`src/rtl/operand_regfile_pkg.sv`:
```
// Shared types and helpers for the operand register file.
//   state_e      : init-sweep FSM states
//   INIT_ZERO    : sweep fills every entry with zero
//   INIT_INDEX   : sweep fills entry i with i
//   init_pattern : value the sweep writes into a given entry
package operand_regfile_pkg;

  typedef enum logic {ST_INIT, ST_READY} state_e;

  localparam int INIT_ZERO  = 0;
  localparam int INIT_INDEX = 1;

  // Returned 32 bits wide; the caller truncates or zero-extends to DATA_W.
  function automatic logic [31:0] init_pattern(input logic [31:0] index, input int mode);
    return (mode == INIT_INDEX) ? index : 32'd0;
  endfunction

endpackage

```
`src/rtl/regfile_init_seq.sv`:
```
// Init-sweep sequencer for operand_regfile.
// Owns the INIT/READY FSM and the sweep counter. While in INIT it writes
// one entry per cycle, from 0 up to DEPTH-1, then drops to READY.
//   clk, rst_n : clock, asynchronous active-low reset
//   init_req   : single-cycle request for a new sweep (honoured in READY only)
//   busy       : high for the whole sweep
//   init_we    : sweep write enable for the array
//   init_addr  : sweep write address
//   init_data  : sweep write data
module regfile_init_seq
  import operand_regfile_pkg::*;
#(
  parameter int DATA_W    = 8,
  parameter int DEPTH     = 8,
  parameter int ADDR_W    = 3,
  parameter int INIT_MODE = INIT_ZERO
) (
  input  logic              clk,
  input  logic              rst_n,
  input  logic              init_req,
  output logic              busy,
  output logic              init_we,
  output logic [ADDR_W-1:0] init_addr,
  output logic [DATA_W-1:0] init_data
);

  localparam logic [ADDR_W-1:0] LAST = ADDR_W'(DEPTH - 1);

  state_e            state, state_nxt;
  logic [ADDR_W-1:0] cnt, cnt_nxt;

  always_ff @(posedge clk or negedge rst_n) begin
    if (!rst_n) begin
      state <= ST_INIT;
      cnt   <= '0;
    end else begin
      state <= state_nxt;
      cnt   <= cnt_nxt;
    end
  end

  always_comb begin
    state_nxt = state;
    cnt_nxt   = cnt;
    init_we   = 1'b0;
    case (state)
      ST_INIT: begin
        init_we = 1'b1;
        if (cnt == LAST) begin
          state_nxt = ST_READY;
          cnt_nxt   = '0;
        end else begin
          cnt_nxt = cnt + ADDR_W'(1);
        end
      end
      ST_READY: begin
        if (init_req) begin
          state_nxt = ST_INIT;
          cnt_nxt   = '0;
        end
      end
      default: state_nxt = ST_INIT;
    endcase
  end

  assign busy      = (state == ST_INIT);
  assign init_addr = cnt;
  assign init_data = DATA_W'(init_pattern(32'(cnt), INIT_MODE));

endmodule

```
`src/rtl/operand_regfile.sv`:
```
// Operand register file: DEPTH x DATA_W, two registered read ports, one
// write port, hardware init sweep after reset or on init_req.
//   clk, rst_n            : clock, asynchronous active-low reset
//   rd0_en/addr/data/valid: read port 0 (src1), one-cycle latency
//   rd1_en/addr/data/valid: read port 1 (src2), one-cycle latency
//   wr_en/addr/data       : write port from writeback
//   init_req              : start a re-initialisation sweep
//   busy                  : sweep in progress; all accesses ignored
// Addresses at or above DEPTH read as zero and never write.
module operand_regfile
  import operand_regfile_pkg::*;
#(
  parameter  int DATA_W    = 8,
  parameter  int DEPTH     = 8,
  parameter  int INIT_MODE = INIT_ZERO,
  parameter  int BYPASS    = 1,
  localparam int ADDR_W    = $clog2(DEPTH)
) (
  input  logic              clk,
  input  logic              rst_n,
  input  logic              rd0_en,
  input  logic [ADDR_W-1:0] rd0_addr,
  output logic [DATA_W-1:0] rd0_data,
  output logic              rd0_valid,
  input  logic              rd1_en,
  input  logic [ADDR_W-1:0] rd1_addr,
  output logic [DATA_W-1:0] rd1_data,
  output logic              rd1_valid,
  input  logic              wr_en,
  input  logic [ADDR_W-1:0] wr_addr,
  input  logic [DATA_W-1:0] wr_data,
  input  logic              init_req,
  output logic              busy
);

  localparam logic [ADDR_W:0] DEPTH_C = (ADDR_W + 1)'(DEPTH);

  logic [DATA_W-1:0] mem [DEPTH];

  logic              init_we;
  logic [ADDR_W-1:0] init_addr;
  logic [DATA_W-1:0] init_data;

  logic              access_ok;
  logic              usr_we;
  logic              arr_we;
  logic [ADDR_W-1:0] arr_addr;
  logic [DATA_W-1:0] arr_wdata;
  logic [DATA_W-1:0] rd0_word_p0, rd1_word_p0;
  logic              rd0_acc_p0, rd1_acc_p0;

  regfile_init_seq #(
    .DATA_W    (DATA_W),
    .DEPTH     (DEPTH),
    .ADDR_W    (ADDR_W),
    .INIT_MODE (INIT_MODE)
  ) u_init_seq (
    .clk       (clk),
    .rst_n     (rst_n),
    .init_req  (init_req),
    .busy      (busy),
    .init_we   (init_we),
    .init_addr (init_addr),
    .init_data (init_data)
  );

  // A cycle carrying init_req drops its reads and writes as well.
  assign access_ok = !busy && !init_req;
  assign usr_we    = access_ok && wr_en && ({1'b0, wr_addr} < DEPTH_C);

  always_comb begin
    if (busy) begin
      arr_we    = init_we;
      arr_addr  = init_addr;
      arr_wdata = init_data;
    end else begin
      arr_we    = usr_we;
      arr_addr  = wr_addr;
      arr_wdata = wr_data;
    end
  end

  // Storage is deliberately unreset; the sweep initialises it.
  always_ff @(posedge clk) begin
    if (arr_we) mem[arr_addr] <= arr_wdata;
  end

  // Range check wins over bypass so an out-of-range collision still reads 0.
  function automatic logic [DATA_W-1:0] read_word(input logic [ADDR_W-1:0] addr);
    if ({1'b0, addr} >= DEPTH_C) return '0;
    if ((BYPASS != 0) && usr_we && (wr_addr == addr)) return wr_data;
    return mem[addr];
  endfunction

  // ---- p0: address decode / bypass select ----
  always_comb begin
    rd0_acc_p0  = access_ok && rd0_en;
    rd1_acc_p0  = access_ok && rd1_en;
    rd0_word_p0 = read_word(rd0_addr);
    rd1_word_p0 = read_word(rd1_addr);
  end

  // ---- p1: registered read outputs ----
  always_ff @(posedge clk or negedge rst_n) begin
    if (!rst_n) begin
      rd0_data  <= '0;
      rd0_valid <= 1'b0;
      rd1_data  <= '0;
      rd1_valid <= 1'b0;
    end else begin
      rd0_valid <= rd0_acc_p0;
      rd1_valid <= rd1_acc_p0;
      if (rd0_acc_p0) rd0_data <= rd0_word_p0;
      if (rd1_acc_p0) rd1_data <= rd1_word_p0;
    end
  end

endmodule

```
`config.mk`:
```
export PLATFORM = ihp-sg13g2
export DESIGN_NAME = operand_regfile
export DESIGN_NICKNAME = d
export VERILOG_FILES = /design/src/rtl/operand_regfile_pkg.sv /design/src/rtl/regfile_init_seq.sv /design/src/rtl/operand_regfile.sv
export SDC_FILE = /design/constraint.sdc
export NUM_CORES = 1
export LEC_CHECK = 0
export ABC_AREA = 0
export BUFFER_PORTS_ARGS = -buffer_cell sg13g2_buf_4
export CAP_MARGIN = 25
export CORE_ASPECT_RATIO = 0.8
export CORE_MARGIN = 18
export CORE_UTILIZATION = 51
export DETAILED_ROUTE_END_ITERATION = 8
export GPL_TIMING_DRIVEN = 0
export PLACE_DENSITY = 0.77
export SETUP_SLACK_MARGIN = 0.4
export SLEW_MARGIN = 20
export SYNTH_ARGS = -nofsm -noshare
export SYNTH_HDL_FRONTEND = slang
export SYNTH_SLANG_ARGS = --single-unit
```
`constraint.sdc`:
```
create_clock -name clk -period 2 [get_ports clk]
set_clock_uncertainty 0.1 [all_clocks]
set_input_delay 0.3 -clock clk [delete_from_list [all_inputs] [get_ports clk]]
set_output_delay 0.3 -clock clk [all_outputs]
set_load 0.02 [all_outputs]
```
## Yosys cells after proc, flatten, opt, wreduce, memory -nomap -nowiden

Memory sizes are Yosys's and may differ from the RTL's. A register that Yosys moved wholly into a read port is not among the register bits.
Cells that the tools add are included.

- Logic and storage cells: 27
- Register bits: 6
- Input bits: 23
- Memories: 1
- Output and inout port bits: 19
- Memory bits (writable): 64

Memory list:

| name | words | width | rd ports | clocked after memory_dff | wr ports | RTL line | RTL |
|---|---|---|---|---|---|---|---|
| mem | 8 | 8 | 2 | 2 | 1 | operand_regfile.sv:38 | `logic [DATA_W-1:0] mem [DEPTH];` |

- Multiplexer cells: 11
- Reductions and logical operators: 7
- Bitwise logic cells: 1
- Eq/ne operators: 2
- Add/subtract/negate cells: 1

Operator list:

| cell | count |
|---|---|
| $mux 3 | 3 |
| $mux 8 | 1 |
| $pmux 3 s2 | 1 |
| $mux 1 | 5 |
| $logic_and 1x1->1 | 4 |
| $add 3x1->3 const B | 1 |
| $eq 3x3->1 const B | 1 |
| $logic_not 1->1 | 3 |
| $ne 2x2->1 const B | 1 |
| $pmux 1 s2 | 1 |
| $not 1->1 | 1 |

## Longest topological paths before layout

Gate-level depths: netlist of run 1.

- Word-level depth: 6
- Depth in mapped cells: 9

## Hierarchy

From an unflattened synthesis of run 1, not the netlist that was laid out.

- Cell total of the unflattened synthesis: 387
- Area, all modules: 8,360.8 um^2

Modules (own cells, without submodules):

| module | seq. area each (um^2) | times used | area each (um^2) | cells an instance |
|---|---|---|---|---|
| operand_regfile | 4,017.1 | 1 | 7,961.6 | 361 |
| regfile_init_seq | 196.0 | 1 | 399.2 | 26 |

## Worst setup path after synthesis of run 1

Ideal clock, no wire load.

- Path kind: register -> register
- Start: register u_init_seq.state
- End: register rd0_data[0], read port of mem
- Clock period less this slack: 1.397 ns
- Required time: 1.778 ns
- Arrival: 1.175 ns
- Setup slack: 0.603 ns
- Cell stages (with the launch flop): 9
- Buffers on the path: 3
- Path through: dfrbpq_1 buf_16 mux2_1 buf_8 xnor2_1 and4_1 buf_8 mux2_1 mux2_1

- Cells in the longest elaborated chain, start to end: 2

Ends and longest elaborated chain:

| item | RTL line | RTL |
|---|---|---|
| from (decl) | regfile_init_seq.sv:29 | `state_e state, state_nxt;` |
| from (signal assigned) | regfile_init_seq.sv:37 | `state <= state_nxt;` |
| $logic_and 1x1->1 | operand_regfile.sv:68 | `assign access_ok = !busy && !init_req;` |
| $logic_and 1x1->1 | operand_regfile.sv:97 | `rd0_acc_p0 = access_ok && rd0_en;` |
| to (decl) | operand_regfile.sv:23 | `output logic [DATA_W-1:0] rd0_data,` |

No other way between the ends.
A chain may end at the register's enable or synchronous reset.

## Final worst setup path of run 1

- Start: register u_init_seq.state
- End: register rd1_data[5], read port of mem

- Cells in the longest elaborated chain, start to end: 2

Ends and longest elaborated chain:

| item | RTL line | RTL |
|---|---|---|
| $logic_and 1x1->1 | operand_regfile.sv:68 |  |
| $logic_and 1x1->1 | operand_regfile.sv:98 | `rd1_acc_p0 = access_ok && rd1_en;` |
| to (decl) | operand_regfile.sv:27 | `output logic [DATA_W-1:0] rd1_data,` |

No other way between the ends.

==> metrics.md, run 1 <==
| Metric | Value |
|---|---|
| Total gr overflow | 0 |
| Tot GR Track Use | 8.234% |
| Leading area contributor after synthesis | dfrbpq_1 |
| Failing checks | max-fanout violations |
| Core area | 16380 um2 |
| Worst Hold Class | primary input to flop |
| Period utilization | 77.13% |
| Worst reg2reg path depth | 11 |
| TritonCTS buffer count | 17 |
| Peak VDD IR | ~10 mV |
| Max-fanout violation count | 1 |
| Reg-to-reg slack, setup | around 0.46 ns |
| Drt wl/cell | 31.13 um |
| Post-Route WL | ~16000 um |
| # port buffers | 35 |
| Startpoint Class | flop |
| Largest family of logic cells by synthesized area | multiplexers |
| Tmin final | 1.543 ns |
| Largest net degree at the start of global routing | 17 |
| Row cnt | 30 |
| Max clock buf depth | 2 |
| Top cells by count, synth | dfrbpq_1, mux2_1, mux4_1, buf_1, nand3_1 |
| CP endpoint kind | flop |
| Syn Area/Cell | 23.29 um2 |
| Worst Path Max Fanout | 8 |
| Post-Syn Instances | 367 |
| Status | complete, but fails checks |
| Count leader, synth | dfrbpq_1 |
| FILL cells | 743 |
| Die area | 27440 um2 |
| PwrDens | around 670 nW/um2 |
| Post-synthesis register bit count | 86 |
| Die Height | around 150 um |
| Die Wd | 180.7 um |
| Max_cap viols | 0 |
| Worst Tran Pin Value | 0.3435 ns |
| Post-synthesis mux area share | 31.88% |
| Register area share after synthesis | around half |
| Simple-Gate Fraction of Synth Area | 9.276% |
| DRC | 0 |
| Htree depth | 4 |
| RSZ-0062 raised after global routing | false |
| Xor and xnor fraction of the mapped netlist area | 1.359% |
| TritonCTS clock tree | done |
| Nets | 538 |
| Number of distinct library cells after synthesis | 30 |
| Mapped cell area | roughly 8500 um2 |
| Root buf cell | buf_8 |
| Initial antenna violation count | 0 |
| Final slew viol count | 0 |
| Final antenna-violating net count | 0 |
| Warnings, synthesis | 1 |
| DRT Metal2 WL | 8497 um |
| DRT iter0 DRCs | 169 |
| Total power | 7089 uW |
| Leakage power | 0.4456 uW |
| Complex-gate fraction of the synthesized area | 2.800% |
| Final hold vios | 0 |
| Hold depth | 3 |
| Placer Congestion | 0.5024 |
| Final setup fails | 0 |
| Vias in the first global route | 3589 |
| Slew margin rel. | 86.30% |
| Vias per cell | 6.354 |
| # clock sinks | 86 |
| Ratio of cells with drive above 1 in the final layout | 15.87% |
| FMAX | 648.3 MHz |
| Synth top area share | 49.29% |
| Area Growth Syn to Fin | 23.99% |
| Synth Flop Type | dfrbpq_1 |
| Reg2Reg Launch Point | u_init_seq.state |
| Hold Path Origin | rd0_en |
| Required @ worst endpoint | 2.08 ns |
| Hold Crit Endpoint | rd0_valid |
| Worst Setup Path Type | flop to flop |
| First-pass DRT Iterations | 4 |
| Metal4 WL | 430 um |
| Routed vias | 3323 |
| IO Count | 42 |
| First-pass GRT wire length | approximately 25000 um |
| Setup slack after placement | -0.1223 ns |
| Reg2reg end | rd1_data[5] |
| CP Data Arrival Time | 1.62 ns |
| Post-DP HPWL | 11780 um |
| Later-pin clock latency in the skew report | ~0.3 ns |
| Setup WS post-layout | 0.4575 ns |
| Worst-path clk slew | 0.03 ns |
| Synth area leaders | dfrbpq_1, mux2_1, mux4_1, nand3_1, buf_1 |
| Tapcell Cnt | 0 |
| Ant diodes | 0 |
| Initial Util | 52.17% |
| Metal3 wire len | 7352 um |
## how the worst max path moves through the flow
stage	start	to	slack [ns]	cells past startpoint
final	u_init_seq.state	rd1_data[5]	0.46	11
after global routing	u_init_seq.state	rd1_data[7]	0.40	11
after floorplan	u_init_seq.state	rd0_data[0]	0.60	8
after global placement	rd1_addr[1]	rd1_data[3]	0.40	6
after detailed placement	rd0_addr[0]	rd0_data[3]	-0.12	8
after CTS	u_init_seq.state	rd1_data[5]	0.44	11
## state kept, by name, summed over array words and instances, names as in the netlist
register and count:
rd1_data 8, rd0_valid 1, u_init_seq.state 1, rd0_data 8, mem 64, u_init_seq.init_addr 3, rd1_valid 1
## cell families (layout without fill, tap and decap cells)
| family | after synthesis | in the layout |
|---|---|---|
| xor gates and xnor gates | 8 | 8 |
| AOI/OAI and AO/OA | 22 | 22 |
| DFF | 86 | 86 |
| muxes | 115 | 115 |
| buffers and inverters | 47 | 140 |
| and+or+nand+nor | 88 | 88 |
| other | 1 | 64 |
## worst max-delay path: stages (launching register included)
cell and delay, ns:
dfrbpq_2 0.20, buf_16 0.07, buf_8 0.07, mux2_1 0.16
buf_4 0.10, or2_1 0.11, a221oi_1 0.17, buf_4 0.15
buf_8 0.07, buf_8 0.07, nand3_1 0.08, nand3_1 0.06
## report_power, final
part           switching, uW  internal, uW  total [uW]
registers                215          3000        3220
clock network            560          1210        1770
logic                    915          1190        2100
total                   1690          5400        7090
## cell type report
| type | count | area, um2 | share of cell area, % |
|---|---|---|---|
| Timing Repair Buffer | 66 | 780.2 | 7.362 |
| Inverter | 8 | 47.17 | 0.4451 |
| Sequential cell | 86 | 4215 | 39.77 |
| Clock buffer | 17 | 749.3 | 7.071 |
| Buffer | 39 | 413.7 | 3.903 |
| Clock inverter | 10 | 54.43 | 0.5136 |
| Tie cell | 64 | 464.5 | 4.383 |
| Multi-Input combinational cell | 233 | 3874 | 36.55 |
## layer usage
layer   share of wire (%)  global-route usage [%]
Metal5                  0                       0
Metal4                2.6                  0.4889
Metal3                 45                   13.18
Metal2                 52                   20.14
## what timing repair did
action	4_1_cts	5_1_grt
setup buffers	1	5
pin swaps	1	2
gates resized for setup	15	3
endpoints found under the setup margin	70	30
hold buffers	0	0
## cell usage in the layout, fill, tap and decap left out
cell	Yosys	layout
nand4_1	2	2
and4_1	1	1
nor2_2	1	1
dfrbpq_1	86	85
o21ai_1	3	3
nor2b_1	7	7
a22oi_1	5	5
a221oi_1	1	1
nand2b_1	3	3
and2_1	13	13
buf_8	3	6
buf_1	27	44
tiehi	1	64
a21o_1	7	7
xnor2_1	5	5
mux4_1	32	32
or2_1	1	1
xor2_1	3	3
nand2_2	1	1
a21oi_1	6	6
inv_1	6	16
nand2_1	20	20
inv_2	2	2
dfrbpq_2	0	1
buf_4	4	39
nor2_1	8	8
nand3b_1	9	9
buf_16	1	17
buf_2	4	16
nand3_1	22	22
mux2_1	83	83
## metrics by stage
step                hold slack (ns)  utilization, %  cell area, um2  std cells  TNS (ns)
global route                 0.1349           64.68           10600        523         0
floorplan                    0.1838               -            9005        430         0
finish                       0.1347           64.68           10600        523         0
CTS                          0.1220           64.39           10550        518         0
detailed placement           0.2092           59.17            9694        490   -0.8848
global placement             0.2026           58.06            9513        465         0
Power figures use the tool's default switching activity.
==> run 2, diff against run 1 <==
==> constraint.sdc (replaced) <==
create_clock -name clk -period 1.6 [get_ports clk]
set_clock_uncertainty 0.1 [all_clocks]
set_input_delay 0.24 -clock clk [delete_from_list [all_inputs] [get_ports clk]]
set_output_delay 0.24 -clock clk [all_outputs]
set_load 0.02 [all_outputs]
==> run 2 against run 1 <==
- the run ends with max-fanout violations, negative setup slack unresolved
- flip-flop and latch count unchanged
- critical path type unchanged
- die area unchanged
- critical endpoint is now rd0_data[4]
- largest cell class unchanged
- wire length up 7.9%
==> metrics.md, run 2 (synthesis gave the netlist of run 1 again) <==
| Metric | Value |
|---|---|
| Tmin final | 1.644 ns (+0.1010 ns) |
| Max clock buf depth | 2 (unchanged) |
| Final slew viol count | 0 (unchanged) |
| Post-Route WL | 17570 um (+7.9%) |
| FMAX | 608.4 MHz (-6.1%) |
| First-pass GRT wire length | 26140 um (+3.0%) |
| Htree depth | 4 (unchanged) |
| Setup WS post-layout | -0.04356 ns (-0.5010 ns) |
| Worst-path cell chain | buf_16 > buf_16 > mux2_1 > buf_8 > buf_1 > buf_8 > xnor2_1 > and4_1 > buf_8 > mux2_1 > mux2_1 |
| Startpoint Class | flop |
| PwrDens | 856.5 nW/um2 (+28%) |
| Top Usage Layer GRT | Metal2 |
| Initial Util | 52.17% (unchanged) |
| Final antenna-violating net count | 0 (unchanged) |
| Top Registers | mem (64), rd0_data (8), rd1_data (8) |
| DRT iter0 DRCs | 230 (+36%) |
| # clock sinks | 86 (unchanged) |
| Failing checks | max-fanout violations, negative setup slack |
| Final hold vios | 0 (unchanged) |
| CP endpoint kind | flop |
| CP Data Arrival Time | 1.72 ns (+0.10 ns) |
| Tapcell Cnt | 0 (unchanged) |
| Clock power share | 23.4% (-1.6 points) |
| TritonCTS buffer count | 17 (unchanged) |
| Initial antenna violation count | 0 (unchanged) |
| Total gr overflow | 0 (unchanged) |
| Seq pwr share | 41.5% (-3.9 points) |
| Slew margin rel. | 88.45% (+2.1 points) |
| Later-pin clock latency in the skew report | 0.29 ns (about the same) |
| Cell total after placement | 490 (unchanged) |
| Sw power | 2333 uW (+38%) |
| Ratio of cells with drive above 1 in the final layout | 21.61% (+5.7 points) |
| Commonest non-fill, non-tap cell in the layout | dfrbpq_1 |
| Grt Metal3 use | 13.38% (+0.20 points) |
| Placer Congestion | 0.4933 (-1.8%) |
| Combinational power share | 35.1% (+5.4 points) |
| Area Growth Syn to Fin | 32.46% |
| Max-fanout violation count | 1 (unchanged) |
| Vias in the first global route | 3546 (-1.2%) |
| DRC | 0 (unchanged) |
| Leakage power | 0.4333 uW (-2.8%) |
| Fin area | 11320 um2 (+6.8%) |
| Peak VDD IR | 10.13 mV (-1.7%) |
| Internal power | 7364 uW (+36%) |
| Row cnt | 30 (unchanged) |
| Status | complete, but fails checks |
| Root buf cell | buf_8 |
| Post-DP HPWL | 11660 um (-1.0%) |
| Worst Hold Class | primary input to flop |
| Metal4 usage | 0.2282% (-0.26 points) |
| # port buffers | 35 (unchanged) |
| CTS Hold Bufs | 0 (unchanged) |
| Largest net degree at the start of global routing | 17 (unchanged) |
| Worst-path clk slew | 0.03 ns (about the same) |
| TritonCTS clock tree | done |
| Die area | 27440 um2 (unchanged) |
| Die Height | 151.8 um (unchanged) |
| Worst Path Max Fanout | 6 (-2) |
| RSZ-0062 raised after global routing | true |
| Max_cap viols | 0 (unchanged) |
| Max incr delay on CP | 0.21 ns (about the same) |
| First-pass DRT Iterations | 4 (unchanged) |
| Die Wd | 180.7 um (unchanged) |
| IO Count | 42 (unchanged) |
| Commonest non-fill, non-tap cells in the layout | dfrbpq_1, mux2_1, tiehi, buf_1, buf_4 |
| Metal2 GRT Util | 21.43% (+1.3 points) |
| Final setup fails | 9 (+9) |
| Setup slack after placement | -0.4638 ns (-0.3415 ns) |
| Routed vias | 3404 (+2.4%) |
| Core area | 16380 um2 (unchanged) |
| Required @ worst endpoint | 1.67 ns (-0.41 ns) |
| Placement-stage cell area | 9707 um2 (+0.13%) |
| Switching share of total power | 24.05% (+0.22 points) |
| Worst Setup Path Type | flop to flop |
| Worst Tran Pin Value | 0.2896 ns (-0.05386 ns) |
| CP delay by family, top | buffers and inverters |
| Drt wl/cell | 32.17 um (+3.3%) |
| Tot GR Track Use | 8.513% (+0.28 points) |
| Vias per cell | 6.234 (-1.9%) |
| Buffers plus inverters on the worst setup path | 6 (unchanged) |
| Max reg flops | 64 (unchanged) |
| Period utilization | 102.7% (+26 points) |
| Ant diodes | 0 (unchanged) |
| Slowest cell on the critical path | dfrbpq_2 |
| FILL cells | 636 (-14%) |
| Biggest register | mem |
| Nets | 556 (+3.3%) |
| Final std cells w/o fill | 546 (+4.4%) |
-- run 2: cell types whose count changed in the layout (fill, tap and decap cells not counted) --
| cell | change |
|---|---|
| buf_8 | +22 |
| nor2_2 | +3 |
| nor2_1 | -3 |
| buf_4 | +1 |
| nand2_1 | -4 |
| a21oi_2 | +2 |
| a21oi_1 | -2 |
| buf_2 | -1 |
| inv_2 | -1 |
| buf_16 | +4 |
| nand2_2 | +4 |
| buf_1 | -3 |
| inv_4 | +1 |
-- run 2: timing repair --
action | in CTS | in global routing
setup endpoints to repair | 82 | 82
pin swaps | 7 | 11
gates resized for setup | 83 | 16
setup buffers | 12 | 12
-- run 2: power groups by stage --
stage	Clock [uW]	Sequential (uW)	Combinational (uW)
5_1_grt	2370	4070	3590
3_5_place_dp	0	4040	2520
6_report	2270	4020	3400
3_3_place_gp	0	4010	2430
2_1_floorplan	0	4010	1840
4_1_cts	2270	4020	3130
-- run 2: per-layer routing --
metal   wire, um  up-vias
Metal5         0        -
Metal4       714        0
Metal2      9188     1589
Metal3      7663      102
Metal1         -     1713
-- run 2: worst min-delay path: stages --
cell and delay [ns]:
buf_4 0.07, nor2_2 0.06, nand2b_1 0.09
-- run 2: final timing paths --
path | startpoint | end | slack (ns) | cells past startpoint
hold / removal | init_req | u_init_seq.state | 0.10 | 3
hold reg to reg | rd1_data[2] | rd1_data[2] | 0.22 | 2
min in group asynchronous | rst_n | rd1_data[7] | 0.30 | 2
max in group asynchronous | rst_n | rd0_data[2] | 0.79 | 3
setup / recovery | u_init_seq.state | rd0_data[4] | -0.04 | 11
setup reg to reg | u_init_seq.state | rd0_data[4] | -0.04 | 11
-- run 2: layout make-up --
| cell class | count | area, um2 | area share [%] |
|---|---|---|---|
| inverters | 8 | 50.80 | 0.4487 |
| multi-input cells | 233 | 3910 | 34.54 |
| tie cells | 64 | 464.5 | 4.103 |
| flip-flops and latches | 86 | 4215 | 37.23 |
| plain buffers | 39 | 606.0 | 5.353 |
| repair buffers | 84 | 1236 | 10.91 |
| clock inverters | 10 | 54.43 | 0.4808 |
| clock buffers | 22 | 785.6 | 6.939 |
-- run 2: per-stage QoR --
step	hold slack [ns]	util, %	TNS, ns	total power (uW)
2_1_floorplan	0.1838	-	0	5852
6_report	0.1027	69.10	-0.1430	9698
3_5_place_dp	0.2100	59.25	-7.746	6560
5_1_grt	0.09077	69.10	-1.052	10030
3_3_place_gp	0.1977	58.14	0	6436
4_1_cts	0.07893	67.85	0	9414
==> run 3, diff against run 2 <==
--- a/config.mk
+++ b/config.mk
@@ -18,4 +18,5 @@
 export SLEW_MARGIN = 20
 export SYNTH_ARGS = -nofsm -noshare
 export SYNTH_HDL_FRONTEND = slang
+export SYNTH_HIERARCHICAL = 1
 export SYNTH_SLANG_ARGS = --single-unit
==> run 3 against run 2 <==
- the flow finishes with violations (max-fanout violations)
- worst setup slack gained 0.17 ns
- highest routed layer is now Metal5
- maximum frequency grew 12%
- flip-flop and latch count is the same
- critical path type unchanged
- hold slack lost 0.063 ns
- final cell count grew 4.0%
- critical path depth shrank 2
- critical endpoint is now rd1_data[2]
- area after synthesis shrank 2.2%
- largest cell class unchanged
- synthesized cell count grew 5.4%
- wire length grew 12%
- core utilization grew 0.90 points
- clock-buffer cell count is the same
==> metrics.md, run 3 <==
| Metric | Value |
|---|---|
| Status | complete, but fails checks |
| Failing checks | max-fanout violations |
| Biggest register | mem |
| DRC | 0 (unchanged) |
| Synth Flop Type | dfrbpq_1 |
| Post-Syn Instances | 387 (+5.4%) |
| Htree depth | 4 (unchanged) |
| Initial Util | 51.72% (-0.45 points) |
| CP endpoint kind | flop |
| Max-fanout violation count | 1 (unchanged) |
| FMAX | 680.8 MHz (+12%) |
| Commonest non-fill, non-tap cells in the layout | dfrbpq_1, tiehi, buf_4, mux2_1, buf_1 |
| Largest net degree at the start of global routing | 17 (unchanged) |
| Max reg flops | 64 (unchanged) |
| Placement-stage cell area | 9607 um2 (-1.0%) |
| Top Registers | mem (64), rd0_data (8), rd1_data (8) |
| Startpoint Class | flop |
| Leakage power | 0.4129 uW (-4.7%) |
| Die Wd | 179.2 um (-0.88%) |
| Metal4 WL | 774 um (+8.4%) |
| First-pass GRT wire length | 28640 um (+9.6%) |
| Clock power share | 20.1% (-3.3 points) |
| Root buf cell | buf_8 |
| # port buffers | 35 (unchanged) |
| Max clock buf depth | 2 (unchanged) |
| Worst Hold Class | primary input to flop |
| Routed vias | 3567 (+4.8%) |
| Required @ worst endpoint | 1.65 ns (-0.02 ns) |
| Vias in the first global route | 3701 (+4.4%) |
| Synth area leaders | dfrbpq_1, mux4_1, mux2_1, o21ai_1, a221oi_1 |
| Ant diodes | 0 (unchanged) |
| Number of distinct library cells after synthesis | 28 (-6.7%) |
| Placer Congestion | 0.4697 (-4.8%) |
| IO Count | 42 (unchanged) |
| RSZ-0062 raised after global routing | true |
| Initial antenna violation count | 0 (unchanged) |
| DRT iter0 DRCs | 328 (+43%) |
| Post-DP HPWL | 13040 um (+12%) |
| Synth top area share | 50.39% (+1.1 points) |
| PwrDens | 995.5 nW/um2 (+16%) |
| Vias per cell | 6.280 (+0.73%) |
| Drt wl/cell | 34.61 um (+7.6%) |
| Combinational power share | 35.9% (+0.8 points) |
| Internal power | 8310 uW (+13%) |
| Nets | 578 (+4.0%) |
| TritonCTS clock tree | done |
| First-pass DRT Iterations | 4 (unchanged) |
| Later-pin clock latency in the skew report | 0.30 ns (about the same) |
| Ratio of cells with drive above 1 in the final layout | 22.71% (+1.1 points) |
| Sw power | 2955 uW (+27%) |
| Max_cap viols | 0 (unchanged) |
| Leading area contributor after synthesis | dfrbpq_1 |
| Mapped cell area | 8361 um2 (-2.2%) |
| Worst-path clk slew | 0.03 ns (about the same) |
| Worst Tran Pin Value | 0.3377 ns (+0.04804 ns) |
| Warnings, synthesis | 4 (+3) |
| Die area | 26970 um2 (-1.7%) |
| Die Height | 150.5 um (-0.84%) |
| Register area share after synthesis | 50.39% (+1.1 points) |
| Tot GR Track Use | 10.06% (+1.5 points) |
| Final antenna-violating net count | 0 (unchanged) |
| Post-synthesis register bit count | 86 (unchanged) |
| Post-Route WL | 19660 um (+12%) |
| Total gr overflow | 0 (unchanged) |
| Metal3 wire len | 8823 um (+15%) |
| Core area | 16170 um2 (-1.3%) |
| Seq pwr share | 44.0% (+2.5 points) |
| Final setup fails | 0 (-9) |
| Setup TNS | 0 ns (+0.1430 ns) |
| TritonCTS buffer count | 17 (unchanged) |
| Commonest non-fill, non-tap cell in the layout | dfrbpq_1 |
| CP Data Arrival Time | 1.52 ns (-0.20 ns) |
| Fin area | 11320 um2 (about the same) |
| Peak VDD IR | 10.74 mV (+6.0%) |
| Syn Area/Cell | 21.60 um2 (-7.2%) |
| # clock sinks | 86 (unchanged) |
| Period utilization | 91.81% (-11 points) |
| Final slew viol count | 0 (unchanged) |
| Tmin final | 1.469 ns (-0.1746 ns) |
| Row cnt | 30 (unchanged) |
| Slew margin rel. | 86.53% (-1.9 points) |
| Switching share of total power | 26.23% (+2.2 points) |
| Worst Path Max Fanout | 8 (+2) |
| Count leader, synth | dfrbpq_1 |
| Final hold vios | 0 (unchanged) |
| DRT Metal2 WL | 10050 um (+9.4%) |
| Area Growth Syn to Fin | 35.35% |
| Top cells by count, synth | dfrbpq_1, mux2_1, mux4_1, o21ai_1 |
| Tapcell Cnt | 0 (unchanged) |
| Worst Setup Path Type | flop to flop |
[run 3: cell count changes in the layout (fill, tap and decap cells not counted), moves of 7 or more]
cell      before  now
mux2_1        83   40
o21ai_1        3   30
nand3_1       22    4
nor2_1         5   23
a21oi_1        4   19
a221oi_1       1   16
and2_1        13    1
nand2_1       16   26
nor2b_1        7   16
tielo          0    8
a21o_1         7    0
[run 3: worst paths after layout]
kind	slack, ns	cells past startpoint	from	to
max reg2reg	0.13	9	u_init_seq/state	rd1_data[2]
max	0.13	9	u_init_seq/state	rd1_data[2]
max in group asynchronous	0.85	3	rst_n	rd1_data[0]
min in group asynchronous	0.22	2	rst_n	rd1_data[4]
min reg2reg	0.21	2	mem[5][5]	mem[5][5]
min	0.04	3	rd0_en	rd0_valid
[run 3: power groups by stage]
| stage | registers, uW | clock network, uW | logic [uW] |
|---|---|---|---|
| after floorplan | 4860 | 0 | 2150 |
| after global placement | 4910 | 0 | 2950 |
| after detailed placement | 4950 | 0 | 3090 |
| after CTS | 4930 | 2280 | 3820 |
| after global routing | 5030 | 2380 | 4300 |
| final | 4950 | 2270 | 4050 |
[run 3: stage by stage]
stage	hold slack, ns	total power (uW)	std cells	utilization, %	setup WS (ns)
3_3_place_gp	0.1868	7859	492	58.66	0.09472
6_report	0.03999	11270	568	70.00	0.1311
2_1_floorplan	0.1715	7011	457	-	0.2358
5_1_grt	0.02329	11720	568	70.00	0.04389
3_5_place_dp	0.1912	8039	509	59.43	-0.1590
4_1_cts	0.02058	11030	561	69.09	0.2123
[run 3: logic make-up (layout without fill, tap and decap cells)]
| family | after synthesis | in the layout | share of synthesized area (%) |
|---|---|---|---|
| compound gates | 70 | 70 | 8.637 |
| other cells | 2 | 72 | 0.1736 |
| buf+inv | 52 | 163 | 6.185 |
| xor+xnor | 8 | 8 | 1.389 |
| mux | 75 | 75 | 23.98 |
| flops | 86 | 86 | 50.39 |
| simple gates | 94 | 94 | 9.245 |
[run 3: layout make-up]
cell class                      instances  area, um2
Buffer                                 39      736.6
Tie cell                               72      522.5
Timing Repair Buffer                   79       1216
Inverter                               13      83.46
Clock buffer                           22      785.6
Clock inverter                         10      54.43
Multi-Input combinational cell        247       3703
Sequential cell                        86       4215
Fill cell                             674       4850
[run 3: worst max-delay path, cell delays in order (launching register included)]
cell	delay (ns)
dfrbpq_2	0.19
inv_4	0.04
buf_16	0.07
mux2_2	0.19
buf_8	0.09
xnor2_1	0.09
nand4_1	0.17
and2_2	0.15
buf_8	0.09
a221oi_1	0.12
[run 3: layer usage]
metal | GRT usage [%] | vias up | share of wire [%]
Metal1 | - | 1781 | -
Metal5 | 0 | - | 0.051
Metal2 | 25.09 | 1658 | 51
Metal4 | 0.4605 | 2 | 3.9
Metal3 | 15.81 | 126 | 45
[run 3: repair_timing]
item | CTS | global route
gates resized for setup | 64 | 10
hold buffers | 1 | 0
hold endpoints to repair | 1 | 0
pin swaps | 32 | 12
endpoints found under the setup margin | 80 | 80
setup buffers | 19 | 7
